--- src/rtl/alu_pkg.sv ---
// Shared ALU function codes and multiply sequencer FSM state type.
// Imported by the multiply sequencer and by anything driving the team ALU.
package alu_pkg;

  typedef enum logic [1:0] {
    ALU_ADD = 2'b00,
    ALU_SUB = 2'b01,
    ALU_SLL = 2'b10,
    ALU_OR  = 2'b11
  } alu_funct_e;

  typedef enum logic [1:0] {
    S_IDLE,
    S_ADD,
    S_SHIFT,
    S_DONE
  } mul_state_e;

  localparam int unsigned MUL_CNT_W = 6;

endpackage

--- src/rtl/alu_mul_sequencer.sv ---
// Shift-and-add multiplier that borrows an external ALU for add and sll.
// Ports:
//   clk, rst                    clock, sync active-high reset
//   Start, Multiplicand,
//   Multiplier                  request + operands (sampled when idle)
//   Busy, Done, Product         status and low 32 bits of A*B
//   ALU_src_1/2, ALU_shamt,
//   ALU_funct                   registered drive to the external ALU
//   ALU_result                  combinational result from the ALU
// Build option: MUL_EARLY_EXIT_EN finishes as soon as the remaining
// multiplier bits are all zero (after at least one add/shift pair).
module alu_mul_sequencer
  import alu_pkg::*;
#(
  parameter int unsigned MUL_BITS = 32
) (
  input  logic        clk,
  input  logic        rst,
  input  logic        Start,
  input  logic [31:0] Multiplicand,
  input  logic [31:0] Multiplier,
  output logic        Busy,
  output logic        Done,
  output logic [31:0] Product,
  output logic [31:0] ALU_src_1,
  output logic [31:0] ALU_src_2,
  output logic [4:0]  ALU_shamt,
  output logic [1:0]  ALU_funct,
  input  logic [31:0] ALU_result
);

  mul_state_e           state_q;
  alu_funct_e           funct_q;
  logic [31:0]          acc_q;
  logic [31:0]          mcand_q;
  logic [31:0]          mplr_q;
  logic [MUL_CNT_W-1:0] cnt_q;
  logic [31:0]          product_q;
  logic [31:0]          src1_q;
  logic [31:0]          src2_q;
  logic [4:0]           shamt_q;
  logic                 busy_q;
  logic                 done_q;

  logic [MUL_CNT_W-1:0] cnt_d;
  logic [31:0]          mplr_d;
  logic                 last;

  assign cnt_d  = cnt_q + 1'b1;
  assign mplr_d = mplr_q >> 1;

`ifdef MUL_EARLY_EXIT_EN
  assign last = (cnt_d == MUL_CNT_W'(MUL_BITS)) || (mplr_d == '0);
`else
  assign last = (cnt_d == MUL_CNT_W'(MUL_BITS));
`endif

  // ALU drive is registered, so each transition loads the operands
  // the ALU must see during the state being entered.
  always_ff @(posedge clk) begin
    if (rst) begin
      state_q   <= S_IDLE;
      funct_q   <= ALU_ADD;
      acc_q     <= '0;
      mcand_q   <= '0;
      mplr_q    <= '0;
      cnt_q     <= '0;
      product_q <= '0;
      src1_q    <= '0;
      src2_q    <= '0;
      shamt_q   <= '0;
      busy_q    <= 1'b0;
      done_q    <= 1'b0;
    end else begin
      unique case (state_q)
        S_IDLE: begin
          if (Start) begin
            mcand_q <= Multiplicand;
            mplr_q  <= Multiplier;
            acc_q   <= '0;
            cnt_q   <= '0;
            busy_q  <= 1'b1;
            src1_q  <= '0;
            src2_q  <= Multiplicand;
            shamt_q <= '0;
            funct_q <= ALU_ADD;
            state_q <= S_ADD;
          end
        end
        S_ADD: begin
          if (mplr_q[0]) acc_q <= ALU_result;
          src1_q  <= mcand_q;
          src2_q  <= '0;
          shamt_q <= 5'd1;
          funct_q <= ALU_SLL;
          state_q <= S_SHIFT;
        end
        S_SHIFT: begin
          mcand_q <= ALU_result;
          mplr_q  <= mplr_d;
          cnt_q   <= cnt_d;
          shamt_q <= '0;
          funct_q <= ALU_ADD;
          if (last) begin
            product_q <= acc_q;
            done_q    <= 1'b1;
            src1_q    <= '0;
            src2_q    <= '0;
            state_q   <= S_DONE;
          end else begin
            // acc is stable here; the shifted mcand is on ALU_result
            src1_q  <= acc_q;
            src2_q  <= ALU_result;
            state_q <= S_ADD;
          end
        end
        S_DONE: begin
          done_q  <= 1'b0;
          busy_q  <= 1'b0;
          state_q <= S_IDLE;
        end
      endcase
    end
  end

  assign Busy      = busy_q;
  assign Done      = done_q;
  assign Product   = product_q;
  assign ALU_src_1 = src1_q;
  assign ALU_src_2 = src2_q;
  assign ALU_shamt = shamt_q;
  assign ALU_funct = funct_q;

endmodule

--- config.mk ---
export PLATFORM = ihp-sg13g2
export DESIGN_NAME = alu_mul_sequencer
export DESIGN_NICKNAME = d
export VERILOG_FILES = /design/src/rtl/alu_pkg.sv /design/src/rtl/alu_mul_sequencer.sv
export SDC_FILE = /design/constraint.sdc
export NUM_CORES = 1
export LEC_CHECK = 0
export BUFFER_PORTS_ARGS = -buffer_cell sg13g2_buf_2
export CAP_MARGIN = 40
export CORE_MARGIN = 20
export CORE_UTILIZATION = 45
export CTS_BUF_LIST = sg13g2_buf_8
export DETAILED_ROUTE_END_ITERATION = 10
export HOLD_SLACK_MARGIN = 0.03
export PLACE_DENSITY = 0.72
export SLEW_MARGIN = 5
export SYNTH_ARGS = -nofsm -noshare
export SYNTH_HDL_FRONTEND = slang
export SYNTH_SLANG_ARGS = --single-unit
export TNS_END_PERCENT = 1
--- constraint.sdc ---
create_clock -name clk -period 1.15 [get_ports clk]
set_input_delay 0.0575 -clock clk [delete_from_list [all_inputs] [get_ports clk]]
set_output_delay 0.0575 -clock clk [all_outputs]
set_load 0.1 [all_outputs]
Yosys cells after proc, flatten, opt, wreduce, memory -nomap -nowiden
Index checks and enable logic that the tools add are counted.

Register bits after elaboration: 209. Bits of input ports: 99. Logic and storage cells: 56.

$add $sub $neg: 1. Eq/ne operators: 7. Mux-type cells: 24. Reduce and logical (&&, ||, !) cells: 12.

Operator list (count): 2-to-1 mux 32 bit (6); case mux 32 bit (2 select lines) (3); case mux 32 bit (3 select lines) (2); case mux 5 bit (3 select lines) (1); case mux 6 bit (2 select lines) (1); AND reduction 2 bit (5); case mux 2 bit (4 select lines) (1); nonzero test 2 bit (4); adder 6 x 1 -> 6 bit, second input constant (1); equality test 6 bit, second input constant (1); 2-to-1 mux 2 bit (3); 2-to-1 mux 6 bit (1); != test 2 bit, second input constant (3); case mux 2 bit (3 select lines) (1); 2-to-1 mux 5 bit (1); equality test 2 bit, second input constant (2); case mux 1 bit (2 select lines) (2); AND reduction 3 bit (1); nonzero test 3 bit (1); equality test 2 x 1 -> 1 bit, second input constant (1); logical NOT 2 bit (1); 2-to-1 mux 1 bit (2).

Logic depth before layout (Yosys ltp)
Gate-level depths: netlist of run 1.

Depth in word-level cells: 4. Mapped depth: 9.

Worst setup path before layout of run 1
OpenSTA, ideal clock, no wires.

Path type: register to register. Start point: register cnt_q[1]. End point: register product_q[10] (netlist: Product[10]). Setup time: 0.132 ns. Data arrival time: 0.995 ns. Slack: 0.022 ns. Stages on the path, launching flop included: 10. Buffers on the path: 5. Clock period less this slack: 1.128 ns. Cell sequence: dfrbpq_1 buf_8 and4_1 buf_8 and3_2 buf_8 buf_16 buf_16 nand2b_1 a21oi_2.

Word-level cells in the longest chain between the ends: 3.

RTL lines: from (decl) (RTL line alu_mul_sequencer.sv:37) `logic [MUL_CNT_W-1:0] cnt_q;`; from (signal assigned) (RTL line alu_mul_sequencer.sv:101) `cnt_q <= cnt_d;`; adder 6 x 1 -> 6 bit (RTL line alu_mul_sequencer.sv:49) `assign cnt_d = cnt_q + 1'b1;`; equality test 6 bit (RTL line alu_mul_sequencer.sv:55) `assign last = (cnt_d == MUL_CNT_W'(MUL_BITS));`; AND reduction 2 bit (no source line); to (signal assigned) (RTL line alu_mul_sequencer.sv:105) `product_q <= acc_q;`; to (decl) (RTL line alu_mul_sequencer.sv:38) `logic [31:0] product_q;`.

Every way passes these cells. A chain may end at the register's enable or synchronous reset.

Final worst setup path of run 1
Start point: register state_q[0]. End point: register src1_q[8] (netlist: ALU_src_1[8]).

Word-level cells in the longest chain between the ends: 3. Elaborated cells on any way between the ends: 7. Classes of those cells: eq/ne: 3; mux: 1; reduce/logical: 3.

RTL lines: from (decl) (RTL line alu_mul_sequencer.sv:32) `mul_state_e state_q;`; from (signal assigned) (RTL line alu_mul_sequencer.sv:62) `state_q <= S_IDLE;`; from (signal assigned) (RTL line alu_mul_sequencer.sv:87) `state_q <= S_ADD;`; from (signal assigned) (RTL line alu_mul_sequencer.sv:96) `state_q <= S_SHIFT;`; equality test 2 bit, or another cell as far along (RTL line alu_mul_sequencer.sv:75) `unique case (state_q)`; nonzero test 3 bit (no source line) or != test 2 bit (tied branches); AND reduction 2 bit (no source line); to (signal assigned) (RTL line alu_mul_sequencer.sv:92) `src1_q <= mcand_q;`; to (signal assigned) (RTL line alu_mul_sequencer.sv:112) `src1_q <= acc_q;`; to (decl) (RTL line alu_mul_sequencer.sv:39) `logic [31:0] src1_q;`.

Parallel ways exist; a longest one is shown, timed or not.

==> run metrics, run 1 <==
Final Hold Vio Count=0; final clock skew=just under 9 ps; Worst Hold Class=primary input to flop; fin crit share=a little over nine tenths; Cells after DPL=1589; Well Taps=0; Slew @ Worst Pin=237 ps; synth top area cells=dfrbpq_1 51%, mux2_1 9.0%, nor2_1 5.3%; number of max-cap violations=0; Die H=around 250 µm; hold path start=Multiplier[24]; die span in x=roughly 250 µm; # nets final=about 1800; drt wl/cell=27.2 µm; initial antenna violation count=0; max-fanout violation count=0; DP HPWL=about 36000 µm; Cell Area, Placed=23500 µm²; IO Port Bufs=198; crit path max fanout=8; WHS Path Cells=4; CTS tree=done; total global-route track usage=9.53%; Lkg Pwr=~1200 nW; gr ovfl total=0; Post-Layout Cell Count=about 1700; max-slew violations=0; share of the synthesized area in the top cell type=roughly half; reg-to-reg critical path startpoint=state_q[0]; Via density=between 5 and 6; fmax=0.887 GHz; Routed WL=45200 µm; Filler cells=between 2000 and 2500; CP startpoint kind=flop; # setup viols final=0; Seq/Total Area, Yosys=between 50% and 60%; Pwr Total=16.7 mW; DR pass1 iterations=5; Die ar.=around 60000 µm²; GPL Wtd Cong=0.525; diode count=0; post-route setup slack=between 20 and 25 ps; Synth Flop Type=dfrbpq_1; syn avg cell area=roughly 18 µm²; warnings from Yosys=1; DR vias=9375; critical path type=flop to flop; crit path from=state_q[0]; Critical Path End Type=flop; Routed Antenna Nets=0; Peak VDD IR=between 10 and 15 mV; core box area=42400 µm²; pre-CTS worst setup slack=-86.9 ps; Area Growth Syn to Fin=28.5%; largest net degree at the start of global routing=9; status=finished clean; Finished Cell Area=between 20000 and 30000 µm²; Row Count=between 50 and 60; Final min period=1130 ps; FF+latch count, synth=approximately 200; Clock Latency Late Sink=around 280 ps; count of different cell masters after synthesis=32; CTS buffer count=31; clock sinks=~200; tightest hold margin=approximately 63 ps; R2R depth=7; Worst-path clk slew=approximately 30 ps; Post-Synthesis Cells=between 1000 and 1500; Post-Syn Area=between 15000 and 20000 µm²; most numerous cell in the Yosys netlist=dfrbpq_1; CTS Buffer Depth=3; root buf cell=buf_8; drc violations=0; relative slew slack=approximately nine tenths; Ports=~200; ratio of cells with drive above 1 in the final layout=26.5%; initial detailed-routing violation count=about 600; area leader, netlist=dfrbpq_1; unrepaired setup endpoints after global routing=yes; first-pass GRT wire length=between 60000 and 70000 µm; commonest cells in the netlist=203 x dfrbpq_1, 141 x nor2_1, 97 x mux2_1; H-tree Lvls=2; vias in the first global route=approximately 10000; CP Data Required Time=roughly 1300 ps; initial core utilization=between 40 and 50%; CP arrival=about 1300 ps; Power Density=between 600 and 700 nW/µm²
==> path summary, 6_finish.rpt <==
kind / slack [ps] / to
setup / recovery: 20 / ALU_src_1[8]
hold / removal: 60 / mplr_q[24]
setup reg to reg: 20 / ALU_src_1[8]
hold reg to reg: 300 / mplr_q[31]
==> report_power, final <==
| group | switching [mW] | internal, mW | total (mW) |
|---|---|---|---|
| clock network | 1.79 | 2.12 | 3.91 |
| registers | 0.172 | 10.1 | 10.2 |
| logic | 1.60 | 0.947 | 2.55 |
| total | 3.56 | 13.1 | 16.7 |
==> logic make-up after synthesis <==
family | count (synthesis) | synth area share [%]
and+or+nand+nor | 455 | 20.2
other | 2 | 0.0745
DFF | 203 | 51.0
buffers and inverters | 148 | 7.88
muxes | 97 | 9.03
AOI/OAI and AO/OA | 208 | 11.8
==> area by class of cell <==
| type | count | area, µm² | share of cell area, % |
|---|---|---|---|
| Clock buffer | 33 | 778 | 3.11 |
| Clock inverter | 1 | 10.9 | 0.0435 |
| Inverter | 36 | 203 | 0.811 |
| Multi-Input combinational cell | 760 | 8020 | 32.0 |
| Sequential cell | 203 | 9950 | 39.7 |
| Tie cell | 208 | 1510 | 6.03 |
| Timing Repair Buffer | 418 | 4580 | 18.3 |
==> metal layers <==
layer   up-vias  wire [µm]  track usage, %
Metal2     4231      23400            23.5
Metal5        -         10               0
Metal1     4868          -               -
Metal4        2       2130           0.469
Metal3      274      19700            15.1
==> timing repair <==
| action | 4_1_cts | 5_1_grt |
|---|---|---|
| setup buffers | 1 | 2 |
| hold buffers | 33 | 0 |
| pin swaps | 1 | 15 |
| resized for setup | 7 | 43 |
| endpoints found under the setup margin | 88 | 154 |
| endpoints found under the hold margin | 65 | 0 |
==> flip-flops by register name, summed over array words and instances, names as in the netlist <==
name / count
ALU_src_1: 32
ALU_src_2: 32
Product: 32
acc_q: 32
mcand_q: 32
mplr_q: 32
cnt_q: 6
state_q: 2
ALU_funct: 1
Busy: 1
Done: 1
==> cell usage in the layout (no fill, tap or decap), types with 2 or more instances in the layout <==
master and n:
buf_8 75, nor2_1 138, a21oi_2 30, nand2_2 62
buf_4 17, or2_1 2, dfrbpq_1 202, buf_1 83
nor4_1 3, nor2b_2 2, nor3_1 94, a22oi_1 33
nand2b_1 65, o21ai_1 38, mux2_1 97, nand2_1 42
a221oi_1 36, a21oi_1 71, nor2_2 3, dlygate4sd3_1 33
inv_1 34, inv_4 2, and2_1 3, tiehi 203
nand3_1 35, tielo 5, buf_2 243
==> per-stage QoR <==
step / setup TNS (ps) / util (%)
finish: 0 / 59.0
global route: -998 / 59.0
CTS: -14.2 / 58.5
detailed placement: -1380 / 55.3
global placement: -0.819 / 55.3
floorplan: 0 / -
==> critical path: stages (launching register included) <==
cell      delay [ps]
dfrbpq_2         220
buf_8            100
buf_2             90
nor2_2            50
mux2_1           150
buf_8            110
buf_8             90
a221oi_1         160
No activity file was read; power rests on OpenSTA's default activity.
==> inputs of run 2 (changes only) <==
Settings changed: CTS_CLUSTER_DIAMETER set to 80, HOLD_SLACK_MARGIN 0.03 to 0.15.
==> run 2 against run 1 <==
Compared with the run above:
- clock-buffer cell count stayed put
- first-iteration DRC count is 4.4% higher
- register-to-register slack hardly changed
- setup slack worse by 0.64 ps
- critical path type unchanged
- highest routed layer unchanged
==> run metrics, run 2 (synthesis gave the netlist of run 1 again) <==
vias in the first global route=10100 (was 9745); Ports=204 (unchanged); R2R depth=7 (unchanged); commonest non-fill, non-tap cell in the layout=buf_2 (unchanged); end of the worst hold path=Busy (was mplr_q[24]); hold path start=Start (was Multiplier[24]); clock sinks=203 (unchanged); Row Count=54 (unchanged); drt wl/cell=27.1 µm (was 27.2 µm); critical path type=flop to flop (unchanged); CP startpoint kind=flop (unchanged); relative slew slack=89.6% (was 90.5%); Final Hold Vio Count=0 (unchanged); number of max-cap violations=0 (unchanged); Peak VDD IR=24.1 mV (was 10.0 mV); largest net degree at the start of global routing=9 (unchanged); gr ovfl total=0 (unchanged); fmax=0.887 GHz (about the same); part of the power in combinational logic=16.2% (was 15.3%); GPL Wtd Cong=0.525 (unchanged); Via density=5.62 (was 5.65); crit path max fanout=8 (unchanged); max-fanout violation count=0 (unchanged); # setup viols final=0 (unchanged); root buf cell=buf_8 (unchanged); critical path's slowest cell=dfrbpq_1 (was dfrbpq_2); Power Density=644 nW/µm² (was 666 nW/µm²); ratio of cells with drive above 1 in the final layout=25.8% (was 26.5%); core box area=42400 µm² (unchanged); fin crit share=98.1% (was 98.0%); Worst Hold Class=primary input to flop (unchanged); IO Port Bufs=198 (unchanged); WHS Path Cells=5 (was 4); Critical Path End Type=flop (unchanged); DR vias=9734 (was 9375); clock power share=23.3% (was 23.4%); DP HPWL=35800 µm (unchanged); Routed WL=46900 µm (was 45200 µm); final clock skew=12.8 ps (was 8.93 ps); Flop pwr share=60.5% (was 61.3%); initial antenna violation count=0 (unchanged); Net Sw Frac=21.4% (was 21.3%); # nets final=1828 (was 1757); FF-to-FF End=ALU_src_1[8] (unchanged); Worst-path clk slew=30 ps (about the same); CTS buffer count=31 (unchanged); Final min period=1130 ps (about the same); Pwr Total=16.9 mW (was 16.7 mW); Routed Antenna Nets=0 (unchanged); die span in x=248 µm (unchanged); max-slew violations=0 (unchanged); Lkg Pwr=1200 nW (was 1230 nW); Max stage delay on crit path=190 ps (was 220 ps); H-tree Lvls=2 (unchanged); commonest non-fill, non-tap cells in the layout=242 x buf_2, 203 x tiehi, 201 x dfrbpq_1, 138 x nor2_1 (was 243 x buf_2, 203 x tiehi, 202 x dfrbpq_1, 138 x nor2_1, 97 x mux2_1); initial detailed-routing violation count=611 (was 585); CP Data Required Time=1270 ps (about the same); Pint=13.3 mW (was 13.1 mW); Clock Latency Late Sink=280 ps (about the same); WP buf/inv=3 (was 4); CTS Buffer Depth=3 (unchanged); Metal4 routed WL=2020 µm (was 2130 µm); Final Util=61.9% (was 59.0%); reg-to-reg critical path startpoint=cnt_q[3] (was state_q[0]); switching power=3.62 mW (was 3.56 mW); first-pass GRT wire length=70900 µm (was 68400 µm); Metal2 wire length=24800 µm (was 23400 µm); unrepaired setup endpoints after global routing=yes (unchanged); drc violations=0 (unchanged); DR WL Metal3=20100 µm (was 19700 µm); Top delay family on crit path=buffers and inverters (unchanged); status=finished clean (unchanged); Well Taps=0 (unchanged); total global-route track usage=9.84% (was 9.53%); diode count=0 (unchanged); FF-to-FF setup slack=20 ps (about the same); CTS tree=done (unchanged); CP arrival=1250 ps (about the same); Area Growth Syn to Fin=34.7% (was 28.5%); Die H=248 µm (unchanged); crit path cell chain=and4_1, buf_1, a21oi_2, buf_2, buf_8, nand2_2, a221oi_1 (was buf_8, buf_2, nor2_2, mux2_1, buf_8, buf_8, a221oi_1); Die ar.=61600 µm² (unchanged); DR pass1 iterations=5 (unchanged); initial core utilization=45.9% (unchanged); Slew @ Worst Pin=262 ps (was 237 ps)
## run 2: changes by cell type in the layout (fill, tap and decap cells not counted), sizes merged
cell	change
buf	+7
inv	+1
dlygate4sd3	+64
## run 2: worst max-delay path by stage
stage,start,endpoint,depth (start not counted)
after floorplan,cnt_q[1],Product[10],9
after global placement,state_q[0],ALU_src_2[28],6
after detailed placement,state_q[0],mcand_q[5],7
after CTS,state_q[0],mplr_q[1],8
after global routing,cnt_q[3],ALU_src_1[8],7
final,cnt_q[3],ALU_src_1[8],7
## run 2: what timing repair did
action | 4_1_cts | 5_1_grt
pin swaps | 1 | 25
resized for setup | 9 | 57
setup buffers | 1 | 9
hold buffers | 97 | 0
setup endpoints to repair | 90 | 154
endpoints found under the hold margin | 130 | 0
## run 2: layer usage
layer	share of wire (%)	GRT usage [%]	vias to the layer above
Metal5	0.017	0	-
Metal2	53	24.8	4435
Metal1	-	-	5016
Metal3	43	15.2	281
Metal4	4.3	0.476	2
## run 2: metrics by stage
stage | worst slack [ps] | setup TNS, ps | hold slack (ps) | area, µm² | cells
2_1_floorplan | 22.4 | 0 | 170 | 21000 | 1319
3_3_place_gp | -0.819 | -0.819 | 244 | 23500 | 1588
3_5_place_dp | -86.9 | -1380 | 250 | 23500 | 1589
4_1_cts | 6.83 | 0 | 284 | 25900 | 1722
5_1_grt | -38.1 | -226 | 305 | 26300 | 1731
6_report | 22.4 | 0 | 297 | 26300 | 1731
## run 2: worst min-delay path: cells and delay by family
kind / cells / cell delay, ps
buf+inv: 2 / 240
compound gates: 2 / 150
simple gates: 1 / 80
## run 2: final cells by class
| cell class | count | area (µm²) |
|---|---|---|
| fill | 2142 | 16200 |
| sequential | 203 | 9950 |
| multi-input combinational | 760 | 8030 |
| timing repair buffer | 489 | 5770 |
| tie | 208 | 1510 |
| clock buffer | 33 | 778 |
| inverter | 36 | 210 |
| clock inverter | 2 | 16.3 |
## run 2: power groups by stage
stage	sequential, mW	combinational [mW]	clock (mW)
global placement	10.3	2.37	0
global route	10.3	2.92	4.20
CTS	10.2	2.61	3.96
floorplan	10.9	1.03	0
detailed placement	10.3	2.39	0
finish	10.2	2.74	3.93
==> inputs of run 3 (changes only) <==
Settings changed: CORE_UTILIZATION 45 to 52, PLACE_DENSITY 0.72 to 0.81.
==> run 3 against run 2 <==
Compared with the run above:
- sequential cell count is the same
- critical path depth is the same
- maximum frequency grew 1.0%
- critical path type unchanged
- largest cell class unchanged
==> run metrics, run 3 (synthesis gave the netlist of run 1 again) <==
CP startpoint kind=flop (unchanged); Row Count=50 (was 54); commonest non-fill, non-tap cells in the layout=250 x buf_2, 203 x tiehi, 201 x dfrbpq_1, 141 x nor2_1 (was 242 x buf_2, 203 x tiehi, 201 x dfrbpq_1, 138 x nor2_1); Peak VDD IR=12.8 mV (was 24.1 mV); CP Data Required Time=1260 ps (was 1270 ps); Routed Antenna Nets=0 (unchanged); diode count=0 (unchanged); final clock skew=9.98 ps (was 12.8 ps); first-pass GRT wire length=71700 µm (was 70900 µm); Area Growth Syn to Fin=32.3% (was 34.7%); Cell Area, Placed=23300 µm² (was 23500 µm²); Die H=234 µm (was 248 µm); die span in x=234 µm (was 248 µm); Finished Cell Area=25800 µm² (was 26300 µm²); H-tree Lvls=2 (unchanged); IO Port Bufs=198 (unchanged); critical path type=flop to flop (unchanged); core box area=36600 µm² (was 42400 µm²); Clock Latency Late Sink=270 ps (was 280 ps); Final Hold Vio Count=0 (unchanged); Top delay family on crit path=buffers and inverters (unchanged); DP HPWL=35000 µm (was 35800 µm); Multi-input gate area=8010 µm² (was 8030 µm²); Critical Path End Type=flop (unchanged); drt wl/cell=27.6 µm (was 27.1 µm); Die ar.=54600 µm² (was 61600 µm²); max-fanout violation count=0 (unchanged); Ports=204 (unchanged); FF+latch area=9950 µm² (unchanged); DR pass1 iterations=7 (was 5); CTS tree=done (unchanged); initial core utilization=53.3% (was 45.9%); Slew @ Worst Pin=314 ps (was 262 ps); Worst-path clk slew=30 ps (about the same); Via density=5.81 (was 5.62); Power Density=650 nW/µm² (was 644 nW/µm²); CTS Buffer Depth=3 (unchanged); total global-route track usage=11.2% (was 9.84%); Worst Hold Class=primary input to flop (unchanged); CTS buffer count=31 (unchanged); Filler cells=1656 (was 2142); Final min period=1120 ps (was 1130 ps); WP buf/inv=3 (unchanged); commonest non-fill, non-tap cell in the layout=buf_2 (unchanged); number of max-cap violations=0 (unchanged); crit path cell chain=buf_2, nand2b_2, a21oi_2, buf_8, buf_8, nand2_2, a221oi_1 (was and4_1, buf_1, a21oi_2, buf_2, buf_8, nand2_2, a221oi_1); Well Taps=0 (unchanged); post-route setup slack=33.9 ps (was 22.4 ps); largest net degree at the start of global routing=9 (unchanged); fin crit share=97.0% (was 98.1%); crit path max fanout=8 (unchanged); CP arrival=1220 ps (was 1250 ps); root buf cell=buf_8 (unchanged); unrepaired setup endpoints after global routing=yes (unchanged); ratio of cells with drive above 1 in the final layout=25.2% (was 25.8%); Max stage delay on crit path=220 ps (was 190 ps); # setup viols final=0 (unchanged); Routed WL=47300 µm (was 46900 µm); critical path's slowest cell=dfrbpq_2 (was dfrbpq_1); GPL Wtd Cong=0.539 (was 0.525); vias in the first global route=10200 (was 10100); Lkg Pwr=859 nW (was 1200 nW); initial antenna violation count=0 (unchanged); # nets final=1813 (was 1828); pre-CTS worst setup slack=2.29 ps (was -86.9 ps); relative slew slack=87.5% (was 89.6%); initial detailed-routing violation count=867 (was 611); DR vias=9977 (was 9734); drc violations=0 (unchanged); status=finished clean (unchanged); max-slew violations=0 (unchanged); cell mode on critical path=buf_8; fmax=0.896 GHz (was 0.887 GHz); clock sinks=203 (unchanged); gr ovfl total=0 (unchanged)
==> run 3: cell count changes in the layout (fill, tap and decap cells not counted), sizes merged <==
cell,change
buf,-15
==> run 3: worst register-to-register path, stage by stage (launching register included) <==
cell and delay [ps]:
dfrbpq_2 220, buf_2 110, nand2b_2 90, a21oi_2 110, buf_8 120, buf_8 100, nand2_2 50, a221oi_1 150
==> run 3: final timing paths <==
kind	from	endpoint	slack, ps	cells after the start
setup / recovery	state_q[1]	ALU_src_1[13]	30	7
setup reg to reg	state_q[1]	ALU_src_1[13]	30	7
hold reg to reg	mplr_q[31]	mplr_q[31]	300	2
hold / removal	Start	ALU_src_2[31]	200	4
==> run 3: where the power goes <==
part | total, mW | switching (mW) | internal [mW]
Clock | 3.90 | 1.78 | 2.13
Sequential | 10.2 | 0.178 | 10.1
Combinational | 2.62 | 1.63 | 0.996
Total | 16.8 | 3.58 | 13.2
==> run 3: routing by layer <==
layer,global-route usage [%],vias to the layer above,wire [µm]
Metal1,-,4973,-
Metal2,28.9,4570,24600
Metal3,16.7,423,19700
Metal4,0.545,11,2990
Metal5,0,-,66
==> run 3: area by class of cell <==
class / count / area share [%]
clock buffers: 33 / 3.02
tie cells: 208 / 5.86
clock inverters: 2 / 0.0633
multi-input cells: 760 / 31.1
flip-flops and latches: 203 / 38.6
repair buffers: 474 / 20.6
inverters: 36 / 0.788
==> run 3: per-stage QoR <==
stage	hold WS (ps)	setup TNS (ps)	cells	util (%)	power, mW
after floorplan	170	0	1319	-	11.9
final	201	0	1716	70.5	16.8
after detailed placement	256	0	1582	63.7	12.7
after global placement	253	0	1582	63.7	12.6
after CTS	193	-1.74	1714	70.2	16.7
after global routing	223	-199	1716	70.5	17.2
==> run 3: timing repair <==
item                                    4_1_cts  5_1_grt
resized for setup                             4       30
setup buffers                                 0        2
pin swaps                                     1        7
hold endpoints to repair                    137        0
hold buffers                                 97        0
endpoints found under the setup margin        3      135
